`config.mk`:
```
export PLATFORM = asap7
export DESIGN_NAME = fetch_stage_flat
export DESIGN_NICKNAME = d
export VERILOG_FILES = /design/src/rtl/fetch_stage_pkg.sv /design/src/rtl/fetch_stage_if.sv /design/src/rtl/fetch_stage_npc_calc.sv /design/src/rtl/fetch_stage.sv /design/src/flat_wrapper.sv
export SDC_FILE = /design/constraint.sdc
export NUM_CORES = 1
export LEC_CHECK = 0
export BUFFER_PORTS_ARGS = -buffer_cell BUFx2_ASAP7_75t_R
export CAP_MARGIN = 40
export CORE_ASPECT_RATIO = 1.1
export CORE_MARGIN = 2.5
export CORE_UTILIZATION = 45
export CORNER = WC
export DETAILED_ROUTE_END_ITERATION = 6
export PLACE_DENSITY = 0.72
export SETUP_SLACK_MARGIN = 5.0
export SLEW_MARGIN = 20
export SYNTH_ARGS = -nofsm -noshare
export SYNTH_HDL_FRONTEND = slang
export SYNTH_SLANG_ARGS = --single-unit
```
`constraint.sdc`:
```
# times in ps, capacitances in fF
create_clock -name clk -period 1200 [get_ports clk]
set_input_delay 240 -clock clk [delete_from_list [all_inputs] [get_ports clk]]
set_output_delay 240 -clock clk [all_outputs]
set_load 2 [all_outputs]
```
`src/rtl/fetch_stage_pkg.sv`:
```
// Shared definitions for the instruction-fetch stage: next-PC select codes,
// address map constants and the fault-range helper.
package fetch_stage_pkg;

    typedef enum logic [1:0] {
        NPC_SEQ = 2'b00,
        NPC_BR  = 2'b01,
        NPC_J   = 2'b10,
        NPC_JR  = 2'b11
    } npc_op_e;

    localparam logic [31:0] RESET_PC   = 32'h0000_3000;
    localparam logic [31:0] EXC_VECTOR = 32'h0000_4180;
    localparam int          IM_WORDS   = 4096;
    localparam logic [31:0] NOP        = 32'h0000_0000;

    // A fetch faults when the word address is misaligned or falls outside the ROM window.
    function automatic logic is_fetch_fault(input logic [31:0] pc,
                                            input logic [31:0] first,
                                            input logic [31:0] last);
        return (pc[1:0] != 2'b00) || (pc < first) || (pc > last);
    endfunction

endpackage

```
`src/rtl/fetch_stage_if.sv`:
```
// Bundle of the fetch stage's ROM, hazard-unit, ID-redirect and IF/ID signals.
// The master side is the fetch stage; the slave side is its surroundings.
interface fetch_stage_if;
    import fetch_stage_pkg::*;

    logic        stall;
    logic        exc_req;
    npc_op_e     npc_op;
    logic        br_cond;
    logic [15:0] imm16;
    logic [25:0] instr_index;
    logic [31:0] jr_target;
    logic [31:0] instr_f;

    logic [31:0] pc_f;
    logic [31:0] instr_d;
    logic [31:0] pc_d;
    logic [31:0] pc8_d;
    logic        valid_d;
    logic        fault_d;

    modport master (
        input  stall, exc_req, npc_op, br_cond, imm16, instr_index, jr_target, instr_f,
        output pc_f, instr_d, pc_d, pc8_d, valid_d, fault_d
    );

    modport slave (
        output stall, exc_req, npc_op, br_cond, imm16, instr_index, jr_target, instr_f,
        input  pc_f, instr_d, pc_d, pc8_d, valid_d, fault_d
    );

endinterface

```
`src/rtl/fetch_stage_npc_calc.sv`:
```
// Combinational next-PC selection. Redirect targets are formed relative to the
// instruction sitting in ID, so the delay slot already in IF is never squashed.
module npc_calc
    import fetch_stage_pkg::*;
(
    input  logic [31:0] pc_f,
    input  logic [31:0] pc_d,
    input  logic        valid_d,
    input  npc_op_e     npc_op,
    input  logic        br_cond,
    input  logic [15:0] imm16,
    input  logic [25:0] instr_index,
    input  logic [31:0] jr_target,
    output logic [31:0] npc
);

    logic [31:0] seq_pc;
    logic [31:0] pc_d4;
    logic [31:0] br_pc;
    logic [31:0] j_pc;

    assign seq_pc = pc_f + 32'd4;
    assign pc_d4  = pc_d + 32'd4;
    assign br_pc  = pc_d4 + {{14{imm16[15]}}, imm16, 2'b00};
    assign j_pc   = {pc_d4[31:28], instr_index, 2'b00};

    // A bubble in ID carries no decision, so its npc_op is ignored.
    always_comb begin
        npc = seq_pc;
        if (valid_d) begin
            case (npc_op)
                NPC_BR:  npc = br_cond ? br_pc : seq_pc;
                NPC_J:   npc = j_pc;
                NPC_JR:  npc = jr_target;
                default: npc = seq_pc;
            endcase
        end
    end

endmodule

```
`src/rtl/fetch_stage.sv`:
```
// Instruction-fetch stage: program counter, fetch-fault tagging and the IF/ID
// pipeline register feeding decode.
module fetch_stage #(
    parameter logic [31:0] RESET_PC   = fetch_stage_pkg::RESET_PC,
    parameter int          IM_WORDS   = fetch_stage_pkg::IM_WORDS,
    parameter logic [31:0] EXC_VECTOR = fetch_stage_pkg::EXC_VECTOR
) (
    input  logic          clk,
    input  logic          reset,
    fetch_stage_if.master fif
);
    import fetch_stage_pkg::*;

    localparam logic [31:0] PC_LAST = RESET_PC + 32'(4 * IM_WORDS) - 32'd4;

    logic [31:0] pc_f;
    logic [31:0] instr_d;
    logic [31:0] pc_d;
    logic        valid_d;
    logic        fault_d;
    logic [31:0] npc;
    logic        fault_f;

    npc_calc u_npc_calc (
        .pc_f        (pc_f),
        .pc_d        (pc_d),
        .valid_d     (valid_d),
        .npc_op      (fif.npc_op),
        .br_cond     (fif.br_cond),
        .imm16       (fif.imm16),
        .instr_index (fif.instr_index),
        .jr_target   (fif.jr_target),
        .npc         (npc)
    );

    assign fault_f = is_fetch_fault(pc_f, RESET_PC, PC_LAST);

    // Priority reset > exception > stall > normal advance; a stalled redirect is
    // dropped because ID re-presents it once the stall clears.
    always_ff @(posedge clk) begin
        if (reset) begin
            pc_f    <= RESET_PC;
            instr_d <= NOP;
            pc_d    <= 32'd0;
            valid_d <= 1'b0;
            fault_d <= 1'b0;
        end else if (fif.exc_req) begin
            pc_f    <= EXC_VECTOR;
            instr_d <= NOP;
            pc_d    <= 32'd0;
            valid_d <= 1'b0;
            fault_d <= 1'b0;
        end else if (!fif.stall) begin
            pc_f    <= npc;
            instr_d <= fault_f ? NOP : fif.instr_f;
            pc_d    <= pc_f;
            valid_d <= 1'b1;
            fault_d <= fault_f;
        end
    end

    assign fif.pc_f    = pc_f;
    assign fif.instr_d = instr_d;
    assign fif.pc_d    = pc_d;
    assign fif.pc8_d   = pc_d + 32'd8;
    assign fif.valid_d = valid_d;
    assign fif.fault_d = fault_d;

endmodule

```
`src/flat_wrapper.sv`:
```
// flat-port wrapper written by rule: the top's interface ports become plain ports
module fetch_stage_flat import fetch_stage_pkg::*;
#(
    parameter logic [31:0] RESET_PC   = fetch_stage_pkg::RESET_PC,
    parameter int          IM_WORDS   = fetch_stage_pkg::IM_WORDS,
    parameter logic [31:0] EXC_VECTOR = fetch_stage_pkg::EXC_VECTOR
)
  (clk, reset, fif_stall, fif_exc_req, fif_npc_op, fif_br_cond, fif_imm16, fif_instr_index, fif_jr_target, fif_instr_f, fif_pc_f, fif_instr_d, fif_pc_d, fif_pc8_d, fif_valid_d, fif_fault_d);
  fetch_stage_if fif_i ();
  input  logic clk;
  input  logic reset;
  input wire logic [$bits(fif_i.stall)-1:0] fif_stall;
  input wire logic [$bits(fif_i.exc_req)-1:0] fif_exc_req;
  input wire logic [$bits(fif_i.npc_op)-1:0] fif_npc_op;
  input wire logic [$bits(fif_i.br_cond)-1:0] fif_br_cond;
  input wire logic [$bits(fif_i.imm16)-1:0] fif_imm16;
  input wire logic [$bits(fif_i.instr_index)-1:0] fif_instr_index;
  input wire logic [$bits(fif_i.jr_target)-1:0] fif_jr_target;
  input wire logic [$bits(fif_i.instr_f)-1:0] fif_instr_f;
  output wire logic [$bits(fif_i.pc_f)-1:0] fif_pc_f;
  output wire logic [$bits(fif_i.instr_d)-1:0] fif_instr_d;
  output wire logic [$bits(fif_i.pc_d)-1:0] fif_pc_d;
  output wire logic [$bits(fif_i.pc8_d)-1:0] fif_pc8_d;
  output wire logic [$bits(fif_i.valid_d)-1:0] fif_valid_d;
  output wire logic [$bits(fif_i.fault_d)-1:0] fif_fault_d;
  assign fif_i.stall = fif_stall;
  assign fif_i.exc_req = fif_exc_req;
  assign fif_i.npc_op = fif_npc_op;
  assign fif_i.br_cond = fif_br_cond;
  assign fif_i.imm16 = fif_imm16;
  assign fif_i.instr_index = fif_instr_index;
  assign fif_i.jr_target = fif_jr_target;
  assign fif_i.instr_f = fif_instr_f;
  assign fif_pc_f = fif_i.pc_f;
  assign fif_instr_d = fif_i.instr_d;
  assign fif_pc_d = fif_i.pc_d;
  assign fif_pc8_d = fif_i.pc8_d;
  assign fif_valid_d = fif_i.valid_d;
  assign fif_fault_d = fif_i.fault_d;
  fetch_stage #(.RESET_PC(RESET_PC), .IM_WORDS(IM_WORDS), .EXC_VECTOR(EXC_VECTOR)) u_core (.clk(clk), .reset(reset), .fif(fif_i));
endmodule
```
# After elaboration in Yosys (flattened, before gate mapping)
# Index checks and enable logic that the tools add are counted.
[totals] regBits=98 latch_bits=0 mem_bits_rw=0 rom_bits=0 in_bits=113 mem_count=0
[op_classes] add_sub_neg=4 n_mul=0 div=0 order_cmp=2 n_eq_ne=4 shift=0 muxes=6 bitwise_logic=0 reduce_logical=4
[ops] cell="2-to-1 mux 32 bit" n=3
[ops] cell="case mux 32 bit (3 select lines)" n=1
[ops] cell="adder 32 x 3 -> 32 bit (second input constant)" n=2
[ops] cell="adder 32 bit" n=1
[ops] cell="adder 32 x 4 -> 32 bit (second input constant)" n=1
[ops] cell="greater-than comparator 32 x 15 -> 1 bit (second input constant)" n=1
[ops] cell="less-than comparator 32 x 14 -> 1 bit (second input constant)" n=1
[ops] cell="2-to-1 mux 15 bit" n=2
[ops] cell="equality test 2 bit (second input constant)" n=2
[ops] cell="equality test 2 x 1 -> 1 bit (second input constant)" n=1
[ops] cell="logical OR 1 bit" n=2
[ops] cell="!= test 2 x 1 -> 1 bit (second input constant)" n=1
[ops] cell="nonzero test 2 bit" n=1
[ops] cell="OR reduction 2 bit" n=1

# Logic depth before layout (Yosys ltp)
# Gate-level depths: netlist (run 1).
[depth] word_depth=7 ltp_mapped=15

# Hierarchy
# From an unflattened synthesis (run 1), not the netlist that was laid out.
[hier_totals] cells_unflattened=1229 area_unflattened_um2=140.376
[modules_own_cells] module="fetch_stage" instances=1 cells_per_inst=602 area_per_inst_um2=70.800
[modules_own_cells] module="npc_calc" instances=1 cells_per_inst=627 area_per_inst_um2=69.576

# Least setup slack after synthesis (run 1)
# No wires, ideal clock.
[synth_path] kind="register to register" start="register u_core.pc_f[2], in the netlist u_core.fif.pc_f[2]" end="register u_core.pc_f[30], in the netlist u_core.fif.pc_f[30]" setup_ps=8.5 arrival_time_ps=872.3 required_ps=1191.5 path_slack_ps=319.2 stages_incl_launch_ff=16 path_cell_list="DFFHQNx1 -> BUFx3 -> OR5x1 -> OR5x1 -> BUFx3 -> OR5x1 -> BUFx3 -> OR4x1 -> OR4x1 -> OR3x1 -> OR3x1 -> AND2x2 -> AO221x1 -> AO21x1 -> AO32x1 -> BUFx2"
[synth_via] elab_chain_cells=4
[synth_lines] element="start, declared" line="fetch_stage.sv:16" source="logic [31:0] pc_f;"
[synth_lines] element="start signal, assigned" line="fetch_stage.sv:54" source="pc_f <= npc;"
[synth_lines] element="adder 32 x 3 -> 32 bit *" line="fetch_stage_npc_calc.sv:22" source="assign seq_pc = pc_f + 32'd4;"
[synth_lines] element="2-to-1 mux 32 bit" line="fetch_stage_npc_calc.sv:32" source="NPC_BR: npc = br_cond ? br_pc : seq_pc;"
[synth_lines] element="case mux 32 bit (3 select lines)" line="fetch_stage_npc_calc.sv:31" source="case (npc_op)"
[synth_lines] element="2-to-1 mux 32 bit *" line="fetch_stage_npc_calc.sv:30" source="if (valid_d) begin"
# Every way passes the cells marked *; elsewhere a longest branch is shown, timed or not.
# A chain may end at the register's enable or synchronous reset.

# Final worst setup path (run 1)
[layout_path] start="register u_core.pc_d[3], in the netlist u_core.fif.pc_d[3]" end="output fif_pc8_d[31]"
[layout_via] elab_chain_cells=1
[layout_lines] element="start, declared" line="fetch_stage.sv:18" source="logic [31:0] pc_d;"
[layout_lines] element="start signal, assigned" line="fetch_stage.sv:56" source="pc_d <= pc_f;"
[layout_lines] element="adder 32 x 4 -> 32 bit" line="fetch_stage.sv:65" source="assign fif.pc8_d = pc_d + 32'd8;"
[layout_lines] element="end, declared" line="flat_wrapper.sv:23" source="output wire logic [$bits(fif_i.pc8_d)-1:0] fif_pc8_d;"
# Every way passes these cells.

==> results of run 1 <==
==> report_power, final <==
part	switching (uW)	internal (uW)
combinational	29.5	30.9
clock	28.3	16.8
sequential	3.37	78.3
total	61.2	126
==> sequential cells by signal, summed over array words and instances, names as in the netlist <==
register / count
u_core.fif.pc_f: 32
u_core.fif.pc_d: 32
u_core.fif.valid_d: 1
u_core.fif.instr_d: 32
u_core.fif.fault_d: 1
==> final timing paths <==
kind / cells past startpoint / to
hold reg to reg: 1 / u_core.fif.fault_d
setup reg to reg: 11 / u_core.fif.pc_f[30]
setup / recovery: 10 / fif_pc8_d[31]
hold / removal: 1 / u_core.fif.fault_d
==> worst register-to-register path, stage by stage, from the launching register on <==
cell and delay [ps]:
DFFHQNx1 118, OR5x1 98, OR5x1 120, OR5x1 116, OR4x1 92, OR4x1 80, OR3x1 74, OR3x1 58
AND2x2 37, AO221x1 44, AO21x1 34, AO32x1 44
==> final cells by class <==
cell class                      instances  share of cell area, %
Sequential cell                        98                   17.9
Timing Repair Buffer                  256                   11.8
Clock buffer                           12                  0.824
Multi-Input combinational cell        904                   62.9
Clock inverter                          4                  0.494
Tap cell                              136                   2.49
Inverter                              128                   3.52
==> kinds of logic after synthesis <==
| logic type | after synthesis | synth area share (%) |
|---|---|---|
| XOR/XNOR | 91 | 10.1 |
| AND/OR/NAND/NOR | 403 | 25.9 |
| buffers and inverters | 266 | 10.9 |
| flip-flops | 98 | 19.8 |
| AO/OA/AOI/OAI | 399 | 32.2 |
| adder cells (fa/ha/maj) | 11 | 1.10 |
==> cell usage after synthesis (25+ instances only) <==
cell and n:
BUFx2 135, INVx1 128, AO21x1 112, AND2x2 108, DFFHQNx1 98, XNOR2x2 82
NAND2x1 78, OR3x1 64, OA21x2 60, OA211x2 52, AO22x1 45, AND3x1 30
OR2x2 30, NOR2x1 27, OAI21x1 26, AO32x1 25, OR4x1 25
==> through the flow <==
stage                     utilization [%]  power, uW  cells  worst slack [ps]
final                                51.0        189   1538               130
after global routing                 51.0        195   1538              99.5
after CTS                            51.0        190   1538               127
after detailed placement             50.3        147   1522               251
after global placement               50.2        147   1520               259
after floorplan                         -        134   1268               319
==> metal layers <==
layer  vias up  wire, um  GRT usage (%)
M1        4660         -              -
M2        6599      1540           20.4
M3         891      1860           17.4
M4         126       657           4.71
M5           2       199           2.88
M6           0         0              0
M7           -         0              0
==> flow_results.xml, run 1 <==
<?xml version="1.0" encoding="UTF-8"?>
<metrics>
  <group name="floorplan">
    <metric name="placeableCoreArea" unit="um2">312</metric>
    <metric name="die_area" unit="um2">525</metric>
    <metric name="placementRows" unit="">68</metric>
    <metric name="io_pins" unit="">243</metric>
    <metric name="fp.dieW" unit="um">22.1</metric>
    <metric name="starting_density_of_the_core" unit="%">46.2</metric>
    <metric name="floorplan.die.height" unit="um">23.8</metric>
  </group>
  <group name="logic_synthesis">
    <metric name="synth_largest_type_area_fraction" unit="%">19.8</metric>
    <metric name="yosysUniqueCellTypes" unit="">39</metric>
    <metric name="yosysSeqAreaShare" unit="%">19.8</metric>
    <metric name="ys_ff_latch" unit="">98</metric>
    <metric name="yosys_top_cell_by_area" unit="">DFFHQNx1</metric>
    <metric name="ys_async_sr_fraction" unit="%">0</metric>
    <metric name="syn-instance-count" unit="">1268</metric>
    <metric name="synth.top_cells.by_area" unit="">DFFHQNx1, XNOR2x2, BUFx2</metric>
    <metric name="mapped_nets" unit="">1383</metric>
    <metric name="ys.warnings.count" unit="">1</metric>
    <metric name="ys.flop_type" unit="">DFFHQNx1</metric>
    <metric name="syn_area_per_cell" unit="um2">0.114</metric>
    <metric name="syn_area" unit="um2">144</metric>
  </group>
  <group name="cells_and_area">
    <metric name="filler_cells_inserted" unit="">1780</metric>
    <metric name="layout_common_cells" unit="">BUFx2, INVx1, AO21x1, AND2x2, DFFHQNx1</metric>
    <metric name="insertedDiodeCount" unit="">0</metric>
    <metric name="layout_commonest_cell" unit="">BUFx2</metric>
    <metric name="finalNetCount" unit="">1512</metric>
    <metric name="multiInputGateArea" unit="um2">100</metric>
    <metric name="postLayoutCellArea" unit="um2">159</metric>
    <metric name="register_area" unit="um2">28.6</metric>
    <metric name="final_layout_size_suffix_gt1_share" unit="%">46.0</metric>
    <metric name="area.growth.synth_to_final" unit="%">10.3</metric>
  </group>
  <group name="worst_setup_path">
    <metric name="critical_path.startpoint_type" unit="">flop</metric>
    <metric name="most_used_cell_along_the_critical_path" unit="">OR3x1</metric>
    <metric name="crit_path_start" unit="">u_core.fif.pc_d[3]</metric>
    <metric name="arrival_time_of_data_at_the_critical_path_endpoint" unit="ps">830</metric>
    <metric name="setup.worst_path.class" unit="">flop to primary output</metric>
    <metric name="worst-path-buf-inv" unit="">1</metric>
    <metric name="worst_path_largest_cell_delay" unit="ps">135</metric>
    <metric name="crit_fanout" unit="">10</metric>
    <metric name="critical_path.endpoint_type" unit="">primary output</metric>
    <metric name="crit_path_top_delay_cell" unit="">DFFHQNx1</metric>
    <metric name="setup.reg_to_reg.worst_slack" unit="ps">282</metric>
    <metric name="startpoint_of_the_lowest_slack_register_to_register_path" unit="">u_core.fif.pc_f[2]</metric>
    <metric name="cp_top_family" unit="">simple AND/OR/NAND/NOR gates</metric>
    <metric name="critical_path_data_required_time" unit="ps">960</metric>
    <metric name="path_cells" unit="">OR3x1, OR2x2, OR3x1, OR2x2, OR3x1, OR3x1, OR3x1, OR2x2, XNOR2x2, BUFx2</metric>
  </group>
  <group name="pwr">
    <metric name="total_leakage_power" unit="uW">2.09</metric>
    <metric name="powerDensity" unit="nW/um2">1190</metric>
    <metric name="worst_ir_drop_vdd" unit="mV">0.529</metric>
  </group>
  <group name="timing">
    <metric name="period_needed" unit="ps">1070</metric>
    <metric name="finalSetupViolations" unit="">0</metric>
    <metric name="skew" unit="ps">8.46</metric>
    <metric name="min_period_over_period" unit="%">89.2</metric>
    <metric name="setup_repair_after_global_routing_missed_its_margin" unit="">no</metric>
    <metric name="worstMarginPinSlew" unit="ps">232</metric>
    <metric name="max-slew-margin-rel" unit="%">27.6</metric>
    <metric name="holdWs" unit="ps">90.7</metric>
    <metric name="finalHoldViolCount" unit="">0</metric>
    <metric name="fin_setup_tns" unit="ps">0</metric>
    <metric name="report.final.slew_viol_count" unit="">0</metric>
    <metric name="max_clock_freq" unit="GHz">0.935</metric>
  </group>
  <group name="placement">
    <metric name="place.detailed.hpwl" unit="um">3380</metric>
    <metric name="place.port_buffers" unit="">242</metric>
    <metric name="place_area" unit="um2">157</metric>
    <metric name="gpl.final_weighted_congestion" unit="">0.596</metric>
  </group>
  <group name="worst_hold_path">
    <metric name="hp-start" unit="">u_core.fif.fault_d</metric>
    <metric name="worst_hold_path_type" unit="">flop to flop</metric>
  </group>
  <group name="clock_network">
    <metric name="tritoncts.num_buffers" unit="">9</metric>
    <metric name="postCtsHoldBufs" unit="">0</metric>
    <metric name="clkSinkCount" unit="">98</metric>
    <metric name="clk_pin_slew_worst_paths" unit="ps">48</metric>
    <metric name="clockBufferDepth" unit="">2</metric>
    <metric name="clock_latency" unit="ps">102</metric>
    <metric name="cts.repair.resized" unit="">0</metric>
    <metric name="h-tree-depth" unit="">3</metric>
    <metric name="tritoncts" unit="">built</metric>
    <metric name="post_cts.repair.setup_buffers" unit="">0</metric>
    <metric name="cts.root.buffer_cell" unit="">BUFx4</metric>
  </group>
  <group name="outcome">
    <metric name="outcome" unit="">complete, no violations</metric>
  </group>
  <group name="routing">
    <metric name="detailroute.via_count" unit="">12278</metric>
    <metric name="first_iter_violations" unit="">312</metric>
    <metric name="dr.pass1.iters" unit="">4</metric>
    <metric name="routedWlPerCell" unit="um">2.77</metric>
    <metric name="avgViaCountPerCell" unit="">7.98</metric>
    <metric name="final_antenna_net_count" unit="">0</metric>
    <metric name="drc_errors" unit="">0</metric>
    <metric name="totalWireLength" unit="um">4260</metric>
  </group>
  <group name="grt">
    <metric name="grt_pass1_wl" unit="um">6180</metric>
    <metric name="gr_ovfl_total" unit="">0</metric>
    <metric name="grtUsageTotal" unit="%">9.28</metric>
    <metric name="grt_pass1_vias" unit="">10901</metric>
    <metric name="grt_start_max_net_pins" unit="">91</metric>
  </group>
  <group name="job">
    <metric name="cap_viol_max_count" unit="">0</metric>
  </group>
</metrics>
Note: power is estimated with default switching activity, not from simulation.
==> run 2, diff against run 1 <==
CELL_PAD_IN_SITES_DETAIL_PLACEMENT = 1   (was default)
CELL_PAD_IN_SITES_GLOBAL_PLACEMENT = 2   (was default)
CORE_ASPECT_RATIO = 0.5   (was 1.1)
CORE_UTILIZATION = 35   (was 45)
PLACE_DENSITY = 0.87   (was 0.72)
==> run 2 against run 1 <==
Net effect: first-iteration DRC count rose by 11%; non-clock buffer count fell by 4; total power rose by 7.8%; sequential power rose by 0.6%; worst setup slack improved by 10 ps.
==> flow_results.xml, run 2 (synthesized netlist as in run 1, its figures left out) <==
<?xml version="1.0" encoding="UTF-8"?>
<metrics>
  <group name="clock_network">
    <metric name="clockBufferDepth" unit="">2</metric>
    <metric name="cts.repair.resized" unit="">0</metric>
    <metric name="clock_latency" unit="ps">86</metric>
    <metric name="clkSinkCount" unit="">98</metric>
    <metric name="clk_pin_slew_worst_paths" unit="ps">33</metric>
    <metric name="tritoncts.num_buffers" unit="">9</metric>
    <metric name="tritoncts" unit="">built</metric>
    <metric name="h-tree-depth" unit="">3</metric>
    <metric name="post_cts.repair.setup_buffers" unit="">0</metric>
    <metric name="cts.root.buffer_cell" unit="">BUFx8</metric>
    <metric name="postCtsHoldBufs" unit="">0</metric>
  </group>
  <group name="floorplan">
    <metric name="fp.dieW" unit="um">33.7</metric>
    <metric name="placementRows" unit="">52</metric>
    <metric name="die_area" unit="um2">653</metric>
    <metric name="io_pins" unit="">243</metric>
    <metric name="starting_density_of_the_core" unit="%">35.9</metric>
    <metric name="floorplan.die.height" unit="um">19.4</metric>
    <metric name="placeableCoreArea" unit="um2">403</metric>
  </group>
  <group name="cells_and_area">
    <metric name="layout.core_utilization" unit="%">39.7</metric>
    <metric name="layoutNonFillerInstCount" unit="">1529</metric>
    <metric name="insertedDiodeCount" unit="">0</metric>
    <metric name="final_layout_size_suffix_gt1_share" unit="%">45.9</metric>
    <metric name="area.growth.synth_to_final" unit="%">10.8</metric>
    <metric name="layout_common_cells" unit="">BUFx2, INVx1, AO21x1, AND2x2, DFFHQNx1</metric>
    <metric name="finalNetCount" unit="">1508</metric>
    <metric name="largestRegisters" unit="">u_core.fif.instr_d: 32 flops, u_core.fif.pc_d: 32 flops, u_core.fif.pc_f: 32 flops</metric>
    <metric name="layout_commonest_cell" unit="">BUFx2</metric>
  </group>
  <group name="worst_setup_path">
    <metric name="critical_path_data_required_time" unit="ps">960</metric>
    <metric name="critical_path.endpoint_type" unit="">primary output</metric>
    <metric name="startpoint_of_the_lowest_slack_register_to_register_path" unit="">u_core.fif.pc_f[2]</metric>
    <metric name="crit_path_start" unit="">u_core.fif.pc_d[3]</metric>
    <metric name="setup.worst_path.class" unit="">flop to primary output</metric>
    <metric name="crit_path_top_delay_cell" unit="">DFFHQNx1</metric>
    <metric name="worst_path_largest_cell_delay" unit="ps">130</metric>
    <metric name="worst-path-buf-inv" unit="">1</metric>
    <metric name="cp_top_family" unit="">simple AND/OR/NAND/NOR gates</metric>
    <metric name="most_used_cell_along_the_critical_path" unit="">OR3x1</metric>
    <metric name="critical_path.startpoint_type" unit="">flop</metric>
    <metric name="reg2reg_depth" unit="">11</metric>
    <metric name="crit_fanout" unit="">10</metric>
    <metric name="arrival_time_of_data_at_the_critical_path_endpoint" unit="ps">820</metric>
    <metric name="r2r_end" unit="">u_core.fif.pc_f[30]</metric>
    <metric name="setup.reg_to_reg.worst_slack" unit="ps">275</metric>
    <metric name="path_cells" unit="">OR3x1, OR2x2, OR3x1, OR2x2, OR3x1, OR3x1, OR3x1, OR2x2, XNOR2x2, BUFx2</metric>
  </group>
  <group name="routing">
    <metric name="drc_errors" unit="">0</metric>
    <metric name="first_iter_violations" unit="">347</metric>
    <metric name="routedWlPerCell" unit="um">3.08</metric>
    <metric name="final_antenna_net_count" unit="">0</metric>
    <metric name="dr.pass1.iters" unit="">4</metric>
    <metric name="avgViaCountPerCell" unit="">8.14</metric>
    <metric name="totalWireLength" unit="um">4700</metric>
    <metric name="detailroute.via_count" unit="">12441</metric>
  </group>
  <group name="timing">
    <metric name="setup_repair_after_global_routing_missed_its_margin" unit="">no</metric>
    <metric name="fin_setup_tns" unit="ps">0</metric>
    <metric name="min_period_over_period" unit="%">88.3</metric>
    <metric name="skew" unit="ps">7.06</metric>
    <metric name="period_needed" unit="ps">1060</metric>
    <metric name="finalSetupViolations" unit="">0</metric>
    <metric name="worstMarginPinSlew" unit="ps">235</metric>
    <metric name="max_clock_freq" unit="GHz">0.944</metric>
    <metric name="report.final.slew_viol_count" unit="">0</metric>
    <metric name="max-slew-margin-rel" unit="%">26.7</metric>
    <metric name="finalHoldViolCount" unit="">0</metric>
    <metric name="fin_ws" unit="ps">140</metric>
  </group>
  <group name="job">
    <metric name="cap_viol_max_count" unit="">0</metric>
  </group>
  <group name="placement">
    <metric name="gpl.final_weighted_congestion" unit="">0.583</metric>
    <metric name="dp_worst_setup_slack" unit="ps">239</metric>
    <metric name="post-place-cells" unit="">1511</metric>
    <metric name="place.detailed.hpwl" unit="um">3750</metric>
    <metric name="place.port_buffers" unit="">242</metric>
  </group>
  <group name="pwr">
    <metric name="worst_ir_drop_vdd" unit="mV">0.581</metric>
    <metric name="powerDensity" unit="nW/um2">1270</metric>
    <metric name="total_leakage_power" unit="uW">2.10</metric>
  </group>
  <group name="grt">
    <metric name="grt_pass1_vias" unit="">11663</metric>
    <metric name="grtUsageTotal" unit="%">8.34</metric>
    <metric name="grt_start_max_net_pins" unit="">104</metric>
    <metric name="gr_ovfl_total" unit="">0</metric>
    <metric name="grt_pass1_wl" unit="um">6830</metric>
  </group>
  <group name="worst_hold_path">
    <metric name="worstHoldEndpoint" unit="">u_core.fif.fault_d</metric>
    <metric name="hp-start" unit="">u_core.fif.fault_d</metric>
    <metric name="worst_hold_path_type" unit="">flop to flop</metric>
    <metric name="holdPathStages" unit="">1</metric>
  </group>
  <group name="outcome">
    <metric name="outcome" unit="">complete, no violations</metric>
  </group>
</metrics>
==> run 2: cell types whose count changed in the layout (fill, tap and decap cells not counted), moves of 2 or more <==
cell,change
BUFx2,-6
CKINVDCx5p33,-2
INVx5,+2
BUFx4,-9
INVx3,-2
BUFx4f,-2
CKINVDCx8,+3
BUFx8,+9
==> run 2: per-layer routing <==
metal / vias to the layer above / wire, um / global-route usage [%]
M1: 4652 / - / -
M2: 6816 / 1730 / 17.5
M3: 733 / 2180 / 16.7
M4: 240 / 379 / 2.43
M5: 0 / 416 / 4.04
M6: 0 / 0 / 0
M7: - / 0 / 0
==> run 2: metrics by stage <==
stage	hold WS, ps	area (um2)	total power (uW)
2_1_floorplan	84.8	144	134
3_3_place_gp	90.2	157	147
3_5_place_dp	88.8	157	148
4_1_cts	91.0	160	205
5_1_grt	95.6	160	210
6_report	89.9	160	204
==> run 2: layout make-up <==
cell class                      count  area [um2]
Multi-Input combinational cell    904         100
Sequential cell                    98        28.6
Clock inverter                      7        1.63
Inverter                          128        5.61
Timing Repair Buffer              252        18.6
Clock buffer                        9        1.57
Fill cell                        2610         243
Tap cell                          131        3.82
==> run 2: worst max path at each step <==
stage                     cells after the start                  end  slack [ps]
final                                        10        fif_pc8_d[31]         140
after global routing                         10        fif_pc8_d[31]         114
after CTS                                    10        fif_pc8_d[31]         138
after detailed placement                     10        fif_pc8_d[31]         239
after global placement                       10        fif_pc8_d[31]         248
after floorplan                              15  u_core.fif.pc_f[30]         319
==> run 2: report_power, final <==
| group | switching [uW] | internal (uW) |
|---|---|---|
| combinational | 30.0 | 30.7 |
| sequential | 3.51 | 78.7 |
| clock | 34.5 | 24.3 |
